<file path="src/rtl/conv_layer_ctrl.sv">
// Sequences one convolution layer pass: weight load, feature-map stream,
// result capture into the output BRAM, then a done pulse or a timeout abort.
module conv_layer_ctrl #(
    parameter int KERNEL_SIZE = 3,
    parameter int FM_SIZE     = 8,
    parameter int PADDING     = 0,
    parameter int STRIDE      = 1,
    parameter int MAXPOOL     = 0,
    parameter int A_W         = 30,
    parameter int DW          = 16,
    parameter int ADDR_W      = 12,
    parameter int TIMEOUT     = 1024
) (
    input  logic              i_clk,
    input  logic              i_rst,
    input  logic              i_start,
    output logic [ADDR_W-1:0] o_w_addr,
    input  logic [17:0]       i_w_rdata,
    output logic [ADDR_W-1:0] o_fm_addr,
    input  logic [A_W-1:0]    i_fm_rdata,
    output logic              o_weight_en,
    output logic [17:0]       o_weight_data,
    output logic              o_go,
    output logic [A_W-1:0]    o_fm_data,
    input  logic              i_conv_en,
    input  logic [DW-1:0]     i_conv_result,
    output logic              o_wr_en,
    output logic [ADDR_W-1:0] o_wr_addr,
    output logic [DW-1:0]     o_wr_data,
    output logic              o_busy,
    output logic              o_done,
    output logic              o_err,
    output logic [2:0]        o_state
);

    localparam int KK       = KERNEL_SIZE * KERNEL_SIZE;
    localparam int FM2      = FM_SIZE * FM_SIZE;
    localparam int OUT_SIZE = (FM_SIZE - KERNEL_SIZE + 2 * PADDING) / STRIDE + 1;
    localparam int N_OUT    = (MAXPOOL != 0) ? (OUT_SIZE / 2) * (OUT_SIZE / 2)
                                             : OUT_SIZE * OUT_SIZE;
    localparam int IW       = $clog2(TIMEOUT + 1);

    localparam logic [ADDR_W-1:0] KK_A   = ADDR_W'(KK);
    localparam logic [ADDR_W-1:0] FM2_A  = ADDR_W'(FM2);
    localparam logic [ADDR_W-1:0] NOUT_A = ADDR_W'(N_OUT);
    localparam logic [IW-1:0]     TO_END = IW'(TIMEOUT - 1);

    typedef enum logic [2:0] {
        IDLE      = 3'd0,
        LOAD_W    = 3'd1,
        STREAM_FM = 3'd2,
        DRAIN     = 3'd3,
        FINISH    = 3'd4
    } state_t;

    state_t            state, state_nx;
    logic [ADDR_W-1:0] w_cnt, fm_cnt, res_cnt;
    logic [IW-1:0]     idle_cnt;
    logic              w_vld, fm_vld;
    logic              w_issue, fm_issue, w_last, fm_last;
    logic              capture, res_full, res_take, timeout_hit, accept;

    // Weight and FM strobes are valid-only: conv_blk has no ready, so each
    // strobe carries one word that must be consumed in the cycle it is high.
    assign w_issue     = (state == LOAD_W) && (w_cnt < KK_A);
    assign fm_issue    = (state == STREAM_FM) && (fm_cnt < FM2_A);
    assign w_last      = (state == LOAD_W) && w_vld && (w_cnt == KK_A);
    assign fm_last     = (state == STREAM_FM) && fm_vld && (fm_cnt == FM2_A);
    assign capture     = (state == LOAD_W) || (state == STREAM_FM) || (state == DRAIN);
    assign res_full    = (res_cnt == NOUT_A);
    assign res_take    = capture && i_conv_en && !res_full;
    assign timeout_hit = (state == DRAIN) && !i_conv_en && (idle_cnt == TO_END);
    assign accept      = (state == IDLE) && i_start;

    always_comb begin
        state_nx = state;
        case (state)
            IDLE:      if (i_start) state_nx = LOAD_W;
            LOAD_W:    if (w_last) state_nx = STREAM_FM;
            STREAM_FM: if (fm_last) state_nx = DRAIN;
            DRAIN:     if (res_full || timeout_hit) state_nx = FINISH;
            FINISH:    state_nx = IDLE;
            default:   state_nx = IDLE;
        endcase
    end

    always_ff @(posedge i_clk) begin
        if (i_rst) begin
            state     <= IDLE;
            w_cnt     <= '0;
            fm_cnt    <= '0;
            res_cnt   <= '0;
            idle_cnt  <= '0;
            w_vld     <= 1'b0;
            fm_vld    <= 1'b0;
            o_wr_en   <= 1'b0;
            o_wr_addr <= '0;
            o_wr_data <= '0;
            o_err     <= 1'b0;
        end else begin
            state   <= state_nx;
            w_vld   <= w_issue;
            fm_vld  <= fm_issue;
            o_wr_en <= res_take;
            if (res_take) begin
                o_wr_addr <= res_cnt;
                o_wr_data <= i_conv_result;
            end
            if (accept) begin
                w_cnt   <= '0;
                fm_cnt  <= '0;
                res_cnt <= '0;
                o_err   <= 1'b0;
            end else begin
                if (w_issue)  w_cnt   <= w_cnt + ADDR_W'(1);
                if (fm_issue) fm_cnt  <= fm_cnt + ADDR_W'(1);
                if (res_take) res_cnt <= res_cnt + ADDR_W'(1);
                // A final result landing on the timeout cycle wins over the abort.
                if (timeout_hit && !res_full) o_err <= 1'b1;
            end
            if ((state != DRAIN) || i_conv_en) idle_cnt <= '0;
            else                               idle_cnt <= idle_cnt + IW'(1);
        end
    end

    assign o_w_addr      = w_cnt;
    assign o_fm_addr     = fm_cnt;
    assign o_weight_en   = w_vld;
    assign o_weight_data = w_vld ? i_w_rdata : '0;
    assign o_go          = fm_vld;
    assign o_fm_data     = fm_vld ? i_fm_rdata : '0;
    assign o_busy        = (state != IDLE);
    assign o_done        = (state == FINISH);
    assign o_state       = state;

endmodule

</file>
<file path="config.mk">
export PLATFORM = ihp-sg13g2
export DESIGN_NAME = conv_layer_ctrl
export DESIGN_NICKNAME = d
export VERILOG_FILES = /design/src/rtl/conv_layer_ctrl.sv
export SDC_FILE = /design/constraint.sdc
export NUM_CORES = 1
export LEC_CHECK = 0
export BUFFER_PORTS_ARGS = -buffer_cell sg13g2_buf_4
export CORE_MARGIN = 30
export CORE_UTILIZATION = 23
export CTS_CLUSTER_DIAMETER = 50
export DETAILED_ROUTE_END_ITERATION = 8
export PLACE_DENSITY = 0.47
export REMOVE_ABC_BUFFERS = 1
export SYNTH_ARGS = -nofsm -noshare
export SYNTH_HDL_FRONTEND = slang
export SYNTH_SLANG_ARGS = --single-unit
</file>
<file path="constraint.sdc">
create_clock -name i_clk -period 1.8 [get_ports i_clk]
set_input_delay 0.18 -clock i_clk [delete_from_list [all_inputs] [get_ports i_clk]]
set_output_delay 0.18 -clock i_clk [all_outputs]
set_load 0.02 [all_outputs]
</file>
==> Yosys cells after proc, flatten, opt, wreduce, memory -nomap -nowiden <==
Index checks and enable logic that the tools add are counted.
{ "word_totals": {"regBits": 82, "in_bits": 68, "out_inout_bits": 109, "elab_cells": 60} }
{ "op_classes": {"addsub": 4, "order_cmp": 2, "eq_ne": 13, "mux": 7, "reduce_logical": 23} }
{ "op_table": {"columns": ["operator", "n"], "rows": [
  ["$add 12x1->12 const B", 3],
  ["$mux 30", 1],
  ["$mux 18", 1],
  ["$eq 12x4->1 const B", 1],
  ["$eq 12x6->1 const B", 1],
  ["$eq 12x7->1 const B", 1],
  ["$logic_and 1x1->1", 12],
  ["$lt 12x4->1 const B", 1],
  ["$lt 12x7->1 const B", 1],
  ["$mux 3", 4],
  ["$pmux 3 s4", 1],
  ["$add 11x1->11 const B", 1],
  ["$eq 11x10->1 const B", 1],
  ["$eq 3x2->1 const B", 2],
  ["$ne 2x2->1 const B", 3],
  ["$logic_or 1x1->1", 4],
  ["$reduce_and 4->1", 1],
  ["$reduce_or 2->1", 2],
  ["$eq 3x1->1 const B", 1],
  ["$eq 3x3->1 const B", 1],
  ["$logic_not 3->1", 1],
  ["$ne 3x2->1 const B", 1],
  ["$reduce_bool 3->1", 1],
  ["$logic_not 1->1", 2],
  ["$ne 2x1->1 const B", 1]
]} }

==> Depth between registers and ports, before layout <==
Gate-level depths: netlist of run 1.
{ "depth": {"ltp_word": 6, "depth_mapped": 8} }

==> Worst setup path before layout of run 1 <==
Ideal clock, no wire load.
{ "synth_timing": {"path_kind": "register to register", "start": "register state[1], in the netlist o_state[1]", "end": "register fm_cnt[5], in the netlist o_fm_addr[5]", "arrival_time_ns": 1.117, "required_time_ns": 1.678, "path_slack_ns": 0.560, "stages_incl_launch_ff": 7, "path_buffers": 0, "period_less_slack_ns": 1.240, "path_cell_list": "dfrbpq_1 -> nor2b_1 -> and4_2 -> and4_2 -> nand3_1 -> xor2_1 -> nor2_1"} }
{ "synth_via": {"elab_chain_len": 3, "elab_cells_between_ends": 5} }
{ "synth_rtl": {"columns": ["element", "line", "rtl"], "rows": [
  ["start: declaration", "56", "state_t state, state_nx;"],
  ["start signal: assignment", "101", "state <= state_nx;"],
  ["$logic_not 3->1", "73", "assign accept = (state == IDLE) && i_start;"],
  ["$logic_and 1x1->1", "73", null],
  ["$reduce_or 2->1 (no line)", null, null],
  ["end signal: assignment", "116", "if (fm_issue) fm_cnt <= fm_cnt + ADDR_W'(1);"],
  ["end: declaration", "57", "logic [ADDR_W-1:0] w_cnt, fm_cnt, res_cnt;"]
]} }
Parallel ways exist; a longest one is shown, timed or not.
A chain may end at the register's enable or synchronous reset.

==> Worst setup path in the final report of run 1 <==
{ "layout_timing": {"start": "register fm_vld, in the netlist o_go", "end": "output port o_fm_data[27]"} }
{ "layout_via": {"elab_chain_len": 1} }
{ "layout_rtl": {"columns": ["element", "line", "rtl"], "rows": [
  ["start: declaration", "59", "logic w_vld, fm_vld;"],
  ["start signal: assignment", "103", "fm_vld <= fm_issue;"],
  ["$mux 30", "131", "assign o_fm_data = fm_vld ? i_fm_rdata : '0;"],
  ["end: declaration", "24", "output logic [A_W-1:0] o_fm_data,"]
]} }
No other way between the ends.

==> results_dict.tcl, run 1 <==
set metrics [dict create \
    status "finished, violations left" \
    violations "max-fanout violations" \
    syn_area_per_cell_um2 17.2 \
    critPathRequiredTime_ns 1.62 \
    multi_input_area_um2 2810 \
    fmax_ghz 0.660 \
    relSlewSlack_pct 88.3 \
    report.final.slew_viol_count 0 \
    io_buffers 176 \
    hpwl_um 16700 \
    grt_pass1_vias 3673 \
    die_area_um2 55100 \
    cp-start-kind "register" \
    grt_first_pass_wirelength_um 28500 \
    rsz0062_at_grt "no" \
    area_growth_pct 56.9 \
    synth_seq_cells 82 \
    antenna_found_initial 0 \
    track_usage_pct 4.75 \
    wl_per_cell_um 27.7 \
    core_area_um2 30300 \
    cp_data_arrival_time_ns 1.34 \
    synthDistinctLibCells 28 \
    clock_path_buffers 2 \
    cts_setup_buffers 0 \
    p_per_area_nw_per_um2 499 \
    worstPathCellList "buf_1 -> buf_1 -> buf_1 -> buf_1 -> and2_1 -> buf_4" \
    p_seq_share_pct 48.1 \
    n_antenna_cell 0 \
    cp_slowest_cell "dfrbpq_1" \
    p_switching_w 0.00114 \
    cts_sinks 82 \
    rrSetupSlack_ns 0.38 \
    syn-cell-area_um2 7030 \
    gr-total-overflow 0 \
    start_util_pct 23.2 \
    min_from "i_conv_result[9]" \
    drt_iter0_drc 90 \
    drv_fanout 1 \
    stdcell_area_um2 11000 \
    metal2_length_um 12000 \
    cts_resized 0 \
    grt_max_degree 17 \
    hold_end "o_wr_data[9]" \
    critPathTopFamily "buffers and inverters" \
    p_int_w 0.00435 \
    p_clk_share_pct 35.7 \
    finalCritPeriodShare_pct 84.2 \
    drive_gt1_share_pct 28.6 \
    seq_area_um2 4020 \
    crit_fanout 8 \
    comb_power_share_pct 16.2 \
    fin_nets 760 \
    timing.final.crit_period_ns 1.52 \
    cts_buffers 17 \
    synth_top_area_cell "dfrbpq_1" \
    cts-htree-levels 4 \
    synthCells 409 \
    drt_wl_total_um 19500 \
    finalSetupTns_ns 0 \
    path_buf_inv 5 \
    synth_area_leaders "dfrbpq_1 57%, and2_1 9.0%, nand2_1 7.3%, nor2_1 4.0%, a21oi_1 4.0%" \
    yosys.area.top_type_share_pct 57.2 \
    worst_slew_pin_slew_ns 0.293 \
    drt_pass1_iterations 4 \
    gp_congestion 0.536 \
    peakVddDrop_uv 4700 \
    endpoint_kind "primary output" \
    fin_skew_ns 0.00848 \
    reg2reg_from "res_cnt[5]" \
    path_clk_slew_ns 0.03 \
    ioPinCount 177 \
    min_path_cells 3 \
    crit_type "reg -> out" \
    synth_warnings 1 \
    clk_latency_ns 0.30 \
    rows 46 \
    placed_area_um2 10200 \
    drc 0 \
    wl_metal4_um 52 \
    ctsHoldBuffers 0 \
    vias 3369 \
    sw_frac_of_total_pct 20.8 \
    timing.critical_path.mode_cell "buf_1" \
    dr_wl_metal3_um 7380 \
    die_h_um 235 \
    rr_worst_depth 7 \
    hold_violations 0 \
    slowest_delay_ns 0.19 \
    ys_seq_area_share_pct 57.2 \
    cts_root_buf "buf_8" \
    setup_viol 0 \
    fp.dieW_um 235 \
    whs_ns 0.0494 \
    fill_cells 1944 \
    min_path_type "in -> reg" \
    tritoncts "done" \
    r2r_end "o_wr_data[4]" \
    cap_violations 0 \
    power_leakage_nw 1280 \
    ant_nets 0 \
    via_per_inst 4.79 \
    taps 0 \
    p_total_w 0.00550 \
]
## power groups by stage
stage,clock [W],sequential (W),combinational [W]
2_1_floorplan,0,0.00273,0.000349
3_3_place_gp,0,0.00267,0.000897
3_5_place_dp,0,0.00267,0.000902
4_1_cts,0.00202,0.00265,0.000906
5_1_grt,0.00210,0.00266,0.000975
6_report,0.00197,0.00265,0.000889
## metal layers
layer | global-route usage (%) | share of wire (%)
Metal2 | 12.8 | 62
Metal3 | 6.83 | 38
Metal4 | 0 | 0.27
Metal5 | 0 | 0
## area by class of cell
type,instances,area share (%)
sequential,82,36.4
multi-input combinational,301,25.5
timing repair buffer,203,24.9
clock buffer,17,6.80
tie,82,5.40
clock inverter,14,0.691
inverter,5,0.247
## worst max path at each step
stage | slack (ns) | cells after the start | endpoint | from
after floorplan | 0.50 | 5 | o_wr_addr[4] | o_state[1]
after global placement | 0.39 | 7 | o_wr_data[0] | res_cnt[5]
after detailed placement | 0.34 | 7 | o_wr_data[4] | res_cnt[5]
after CTS | 0.24 | 6 | o_fm_data[2] | o_go
after global routing | 0.14 | 6 | o_fm_data[27] | o_go
final | 0.28 | 6 | o_fm_data[27] | o_go
## state kept, by name, summed over array words and instances, names as in the netlist
| name | cells |
|---|---|
| o_wr_en | 1 |
| idle_cnt | 11 |
| o_wr_data | 16 |
| o_err | 1 |
| res_cnt | 12 |
| o_go | 1 |
| o_weight_en | 1 |
| o_state | 3 |
| o_w_addr | 12 |
| o_wr_addr | 12 |
| o_fm_addr | 12 |
## cells in the final DEF (no fill, tap or decap)
cell type / netlist / layout
and2_1: 70 / 70
nor2b_1: 10 / 10
and4_1: 2 / 2
nor3_1: 2 / 2
a21o_1: 1 / 1
xor2_1: 17 / 17
buf_16: 0 / 16
buf_4: 0 / 176
buf_8: 1 / 1
dfrbpq_1: 82 / 82
o21ai_1: 4 / 4
nor4_2: 2 / 2
nand2b_1: 6 / 6
tiehi: 1 / 82
nand4_1: 6 / 6
or4_1: 1 / 1
nor4_1: 7 / 7
a21oi_1: 31 / 31
nand2_1: 71 / 71
nand3_1: 8 / 8
buf_1: 16 / 27
nor2_1: 39 / 39
a22oi_1: 2 / 2
xnor2_1: 14 / 14
and4_2: 3 / 3
nor2_2: 2 / 2
a21oi_2: 1 / 1
inv_1: 5 / 19
and3_1: 2 / 2
## metrics by stage
| step | utilization (%) | worst slack, ns | instances |
|---|---|---|---|
| 2_1_floorplan | - | 0.496 | 470 |
| 3_3_place_gp | 33.7 | 0.395 | 673 |
| 3_5_place_dp | 33.7 | 0.337 | 673 |
| 4_1_cts | 36.4 | 0.237 | 704 |
| 5_1_grt | 36.4 | 0.141 | 704 |
| 6_report | 36.4 | 0.285 | 704 |
## cell families after synthesis
kind of cell	synth area share, %
compound gates	5.21
flops	57.2
xor+xnor	6.40
simple gates	28.4
other cells	0.103
buf+inv	2.76
## synth_stat cells (all sizes together)
| cell type | count |
|---|---|
| nor4 | 9 |
| a22oi | 2 |
| nor3 | 2 |
| inv | 5 |
| nand3 | 8 |
| dfrbpq | 82 |
| xor2 | 17 |
| a21oi | 32 |
| and2 | 70 |
| tiehi | 1 |
| nand2b | 6 |
| nand4 | 6 |
| buf | 20 |
| and3 | 2 |
| nor2b | 10 |
| xnor2 | 14 |
| a21o | 1 |
| and4 | 5 |
| or4 | 1 |
| o21ai | 4 |
| nor2 | 41 |
| nand2 | 71 |
## worst register-to-register path, stage delays in order (launching register included)
cell and delay [ns]:
dfrbpq_1 0.19, inv_1 0.06, nor4_1 0.19, nand3_1 0.23
nand2_1 0.23, buf_1 0.22, nand2_1 0.09, a21oi_1 0.08
No activity file was read; power rests on OpenSTA's default activity.
==> inputs of run 2 (changes only) <==
PLACE_DENSITY = 0.48   (was 0.47)
clock period = 1.25 ns   (was 1.8 ns; I/O delays follow)
==> run 2 against run 1 <==
Via count rose by 5.3%. The flow still finishes with violations (max-fanout violations). Setup slack got worse by 0.21 ns. Cell area is 5.6% higher. Clock power grew 43%. Critical path type is now reg -> reg. Power rose by 47%. Flip-flop and latch count stayed put. Clock skew shrank 0.0052 ns. Critical endpoint is now o_fm_addr[5]. Critical path depth did not move. Non-clock buffer count grew 46. Sequential share of layout area shrank 1.9 points.
==> results_dict.tcl, run 2 (synthesis gave the netlist of run 1 again) <==
set metrics [dict create \
    cap_violations 0 \
    grt_first_pass_wirelength_um 29000 \
    taps 0 \
    whs_ns 0.0845 \
    min_path_type "in -> reg" \
    p_per_area_nw_per_um2 693 \
    placed_area_um2 10500 \
    crit_type "reg -> reg" \
    finalWorstSetupSlack_ns 0.0713 \
    hpwl_um 16900 \
    antenna_found_initial 0 \
    drc 0 \
    via_per_inst 4.73 \
    tritoncts "done" \
    fp.dieW_um 235 \
    cts_sinks 82 \
    rsz0062_at_grt "yes" \
    grt_pass1_vias 3849 \
    preCtsSetupSlack_ns 0.0467 \
    path_clk_slew_ns 0.03 \
    cp_data_arrival_time_ns 1.35 \
    cts_buffers 17 \
    fin_nets 806 \
    cp-start-kind "register" \
    grt_max_degree 17 \
    drv_fanout 1 \
    power_leakage_nw 1250 \
    worst_slew_pin_slew_ns 0.190 \
    cts_root_buf "buf_8" \
    top_register "o_wr_data" \
    finalCritPeriodShare_pct 94.3 \
    track_usage_pct 4.85 \
    final_common_cell "buf_4" \
    relSlewSlack_pct 92.4 \
    hold_violations 0 \
    p_total_w 0.00807 \
    start_util_pct 23.2 \
    io_buffers 176 \
    rows 46 \
    violations "max-fanout violations" \
    endpoint_kind "register" \
    core_area_um2 30300 \
    wl_per_cell_um 26.6 \
    peakVddDrop_uv 11100 \
    clk_latency_ns 0.29 \
    ioPinCount 177 \
    fin_util_pct 38.4 \
    area_growth_pct 65.6 \
    vias 3548 \
    critPathRequiredTime_ns 1.42 \
    setup_viol 0 \
    drt_iter0_drc 91 \
    drt_pass1_iterations 4 \
    largest_register_ffs 16 \
    crit_fanout 4 \
    die_h_um 235 \
    ant_nets 0 \
    clock_path_buffers 2 \
    drive_gt1_share_pct 29.6 \
    report.final.slew_viol_count 0 \
    gp_congestion 0.536 \
    fin_skew_ns 0.00332 \
    fmax_ghz 0.848 \
    die_area_um2 55100 \
    timing.final.crit_period_ns 1.18 \
    drt_wl_total_um 20000 \
    cts-htree-levels 4 \
    n_antenna_cell 0 \
    layout_common_cells "178 x buf_4, 82 x tiehi, 81 x dfrbpq_1, 71 x nand2_1, 69 x and2_1" \
    status "finished, violations left" \
    gr-total-overflow 0 \
    stdcell_area_um2 11600 \
]
## run 2: changes by cell type in the layout (fill, tap and decap cells not counted), sizes merged
cell and change:
buf +29, dlygate4sd3 +17
## run 2: timing repair
item | in CTS | in global routing
hold buffers | 17 | 0
gates resized for setup | 1 | 11
hold endpoints to repair | 16 | 0
setup buffers | 0 | 4
endpoints found under the setup margin | 8 | 51
pin swaps | 0 | 7
## run 2: layout make-up
class	count	area, µm²
repair buffers	249	3330
tie cells	82	595
inverters	5	27.2
multi-input cells	301	2840
clock buffers	17	749
clock inverters	14	76.2
fillers	1936	18700
flip-flops and latches	82	4020
## run 2: path summary, 6_finish.rpt
kind,start,slack [ns],endpoint,cells past startpoint
setup / recovery,o_fm_addr[8],0.07,o_fm_addr[5],6
hold / removal,i_conv_en,0.08,o_err,4
setup reg to reg,o_fm_addr[8],0.07,o_fm_addr[5],6
hold reg to reg,o_w_addr[11],0.29,o_w_addr[11],1
## run 2: per-stage QoR
stage / TNS (ns) / std cells
6_report: 0 / 750
5_1_grt: -0.0269 / 750
4_1_cts: 0 / 746
3_5_place_dp: 0 / 698
3_3_place_gp: 0 / 698
2_1_floorplan: -0.437 / 470
## run 2: critical path, cell delays in order (launching register included)
cell and delay [ns]:
dfrbpq_1 0.18, nor4_2 0.15, and4_2 0.21, and4_2 0.22, nand3_1 0.11, xor2_1 0.12
nor2_1 0.06
## run 2: layer usage
layer	up-vias	share of wire [%]	global-route usage, %	wire (µm)
Metal1	1980	-	-	-
Metal2	1562	62	13.1	12300
Metal3	6	38	6.99	7600
Metal4	0	0.055	0	11
Metal5	-	0	0	0
## run 2: report_power, final
group | switching [W] | internal (W)
Combinational | 0.000726 | 0.000710
Sequential | 0.0000723 | 0.00374
Clock | 0.000874 | 0.00195
Total | 0.00167 | 0.00640
==> inputs of run 3 (changes only) <==
CORE_UTILIZATION = 40   (was 23)
PLACE_DENSITY = 0.74   (was 0.48)
==> run 3 against run 2 <==
The run still ends with max-fanout violations unresolved. Critical path type unchanged. Clock power decreased by 39%. Maximum frequency decreased by 2.3%. Largest cell class unchanged. Hold slack got worse by 0.042 ns. Critical path depth unchanged. Cell area decreased by 3.8%. Sequential power about the same. Die area decreased by 33%. Power decreased by 15%.
==> results_dict.tcl, run 3 (synthesis gave the netlist of run 1 again) <==
set metrics [dict create \
    ioPinCount 177 \
    grt_max_degree 17 \
    endpoint_kind "register" \
    vias 3596 \
    final_cells 747 \
    hpwl_um 15900 \
    rrSetupSlack_ns 0.04 \
    drt_wl_total_um 19000 \
    setup_viol 0 \
    report.final.slew_viol_count 0 \
    drt_iter0_drc 153 \
    drv_fanout 1 \
    rr_worst_depth 6 \
    gp_congestion 0.539 \
    taps 0 \
    min_path_type "in -> reg" \
    peakVddDrop_uv 8530 \
    cts_buffers 17 \
    final_common_cell "buf_4" \
    cts-htree-levels 4 \
    whs_ns 0.0428 \
    track_usage_pct 6.87 \
    clk_latency_ns 0.33 \
    layout_common_cells "178 x buf_4, 82 x tiehi, 75 x dfrbpq_1, 69 x and2_1, 69 x nand2_1" \
    gr-total-overflow 0 \
    drt_pass1_iterations 4 \
    min_path_cells 3 \
    crit_type "reg -> reg" \
    min_from "i_conv_en" \
    largest_register_ffs 16 \
    ant_nets 0 \
    worst_slew_pin_slew_ns 0.188 \
    core_area_um2 17500 \
    power_leakage_nw 481 \
    cp-start-kind "register" \
    placed_cells 691 \
    antenna_found_initial 0 \
    die_h_um 193 \
    via_per_inst 4.81 \
    violations "max-fanout violations" \
    drive_gt1_share_pct 29.7 \
    r2r_end "o_fm_addr[5]" \
    grt_first_pass_wirelength_um 27900 \
    status "finished, violations left" \
    crit_fanout 4 \
    fp.dieW_um 193 \
    grt_pass1_vias 3757 \
    critPathRequiredTime_ns 1.46 \
    cts_root_buf "buf_4" \
    fmax_ghz 0.829 \
    area_growth_pct 59.3 \
    finalSetupTns_ns 0 \
    timing.final.crit_period_ns 1.21 \
    fin_util_pct 64.1 \
    rows 35 \
    p_per_area_nw_per_um2 616 \
    finalCritPeriodShare_pct 96.5 \
    top_register "o_wr_data" \
    relSlewSlack_pct 92.5 \
    die_area_um2 37100 \
    cap_violations 0 \
    fin_skew_ns 0.00336 \
    cts_sinks 82 \
    n_antenna_cell 0 \
    hold_violations 0 \
    io_buffers 176 \
    p_total_w 0.00690 \
    tritoncts "done" \
    hold_end "idle_cnt[10]" \
    cp_data_arrival_time_ns 1.42 \
    reg2reg_from "o_fm_addr[10]" \
    drc 0 \
    path_clk_slew_ns 0.03 \
    fin_nets 803 \
    wl_per_cell_um 25.4 \
    clock_path_buffers 2 \
    start_util_pct 40.2 \
]
==> run 3: timing repair <==
action | 4_1_cts | 5_1_grt
resized for setup | 2 | 19
endpoints found under the setup margin | 15 | 52
hold buffers | 17 | 0
pin swaps | 0 | 5
hold endpoints to repair | 17 | 0
setup buffers | 0 | 8
==> run 3: metal layers <==
| layer | wire length [µm] | up-vias | global-route usage, % |
|---|---|---|---|
| Metal2 | 11600 | 1592 | 19.0 |
| Metal4 | 191 | 0 | 0.0847 |
| Metal3 | 7150 | 29 | 9.49 |
| Metal5 | 0 | - | 0 |
| Metal1 | - | 1975 | - |
==> run 3: power by group <==
| part | switching (W) | internal, W |
|---|---|---|
| clock | 0.000711 | 0.000998 |
| combinational | 0.000719 | 0.000659 |
| sequential | 0.0000749 | 0.00374 |
==> run 3: worst max-delay path by stage <==
stage,from,to,slack (ns),cells past startpoint
after detailed placement,i_conv_en,res_cnt[10],0.02,7
after global routing,o_state[2],res_cnt[10],-0.01,6
after global placement,i_conv_en,res_cnt[10],0.08,7
after CTS,o_state[0],res_cnt[10],0.01,6
final,o_fm_addr[10],o_fm_addr[5],0.04,6
after floorplan,o_state[1],o_wr_addr[4],-0.05,5
==> run 3: through the flow <==
step                setup WS (ns)  instance area (µm²)
floorplan                 -0.0541                 7450
global placement           0.0790                10300
detailed placement         0.0242                10300
CTS                        0.0139                11100
global route              -0.0138                11200
finish                     0.0440                11200
==> run 3: area by class of cell <==
cell class              count  area [µm²]
fillers                   880        6270
repair buffers            246        3240
clock buffers              17         392
inverters                   5        27.2
flip-flops and latches     82        4030
tie cells                  82         595
multi-input cells         301        2840
clock inverters            14        76.2
==> run 3: worst max-delay path: stages, from the launching register on <==
cell	delay, ns
dfrbpq_2	0.20
nor4_2	0.16
and4_2	0.22
and4_2	0.22
nand3_1	0.12
xor2_1	0.12
nor2_1	0.05
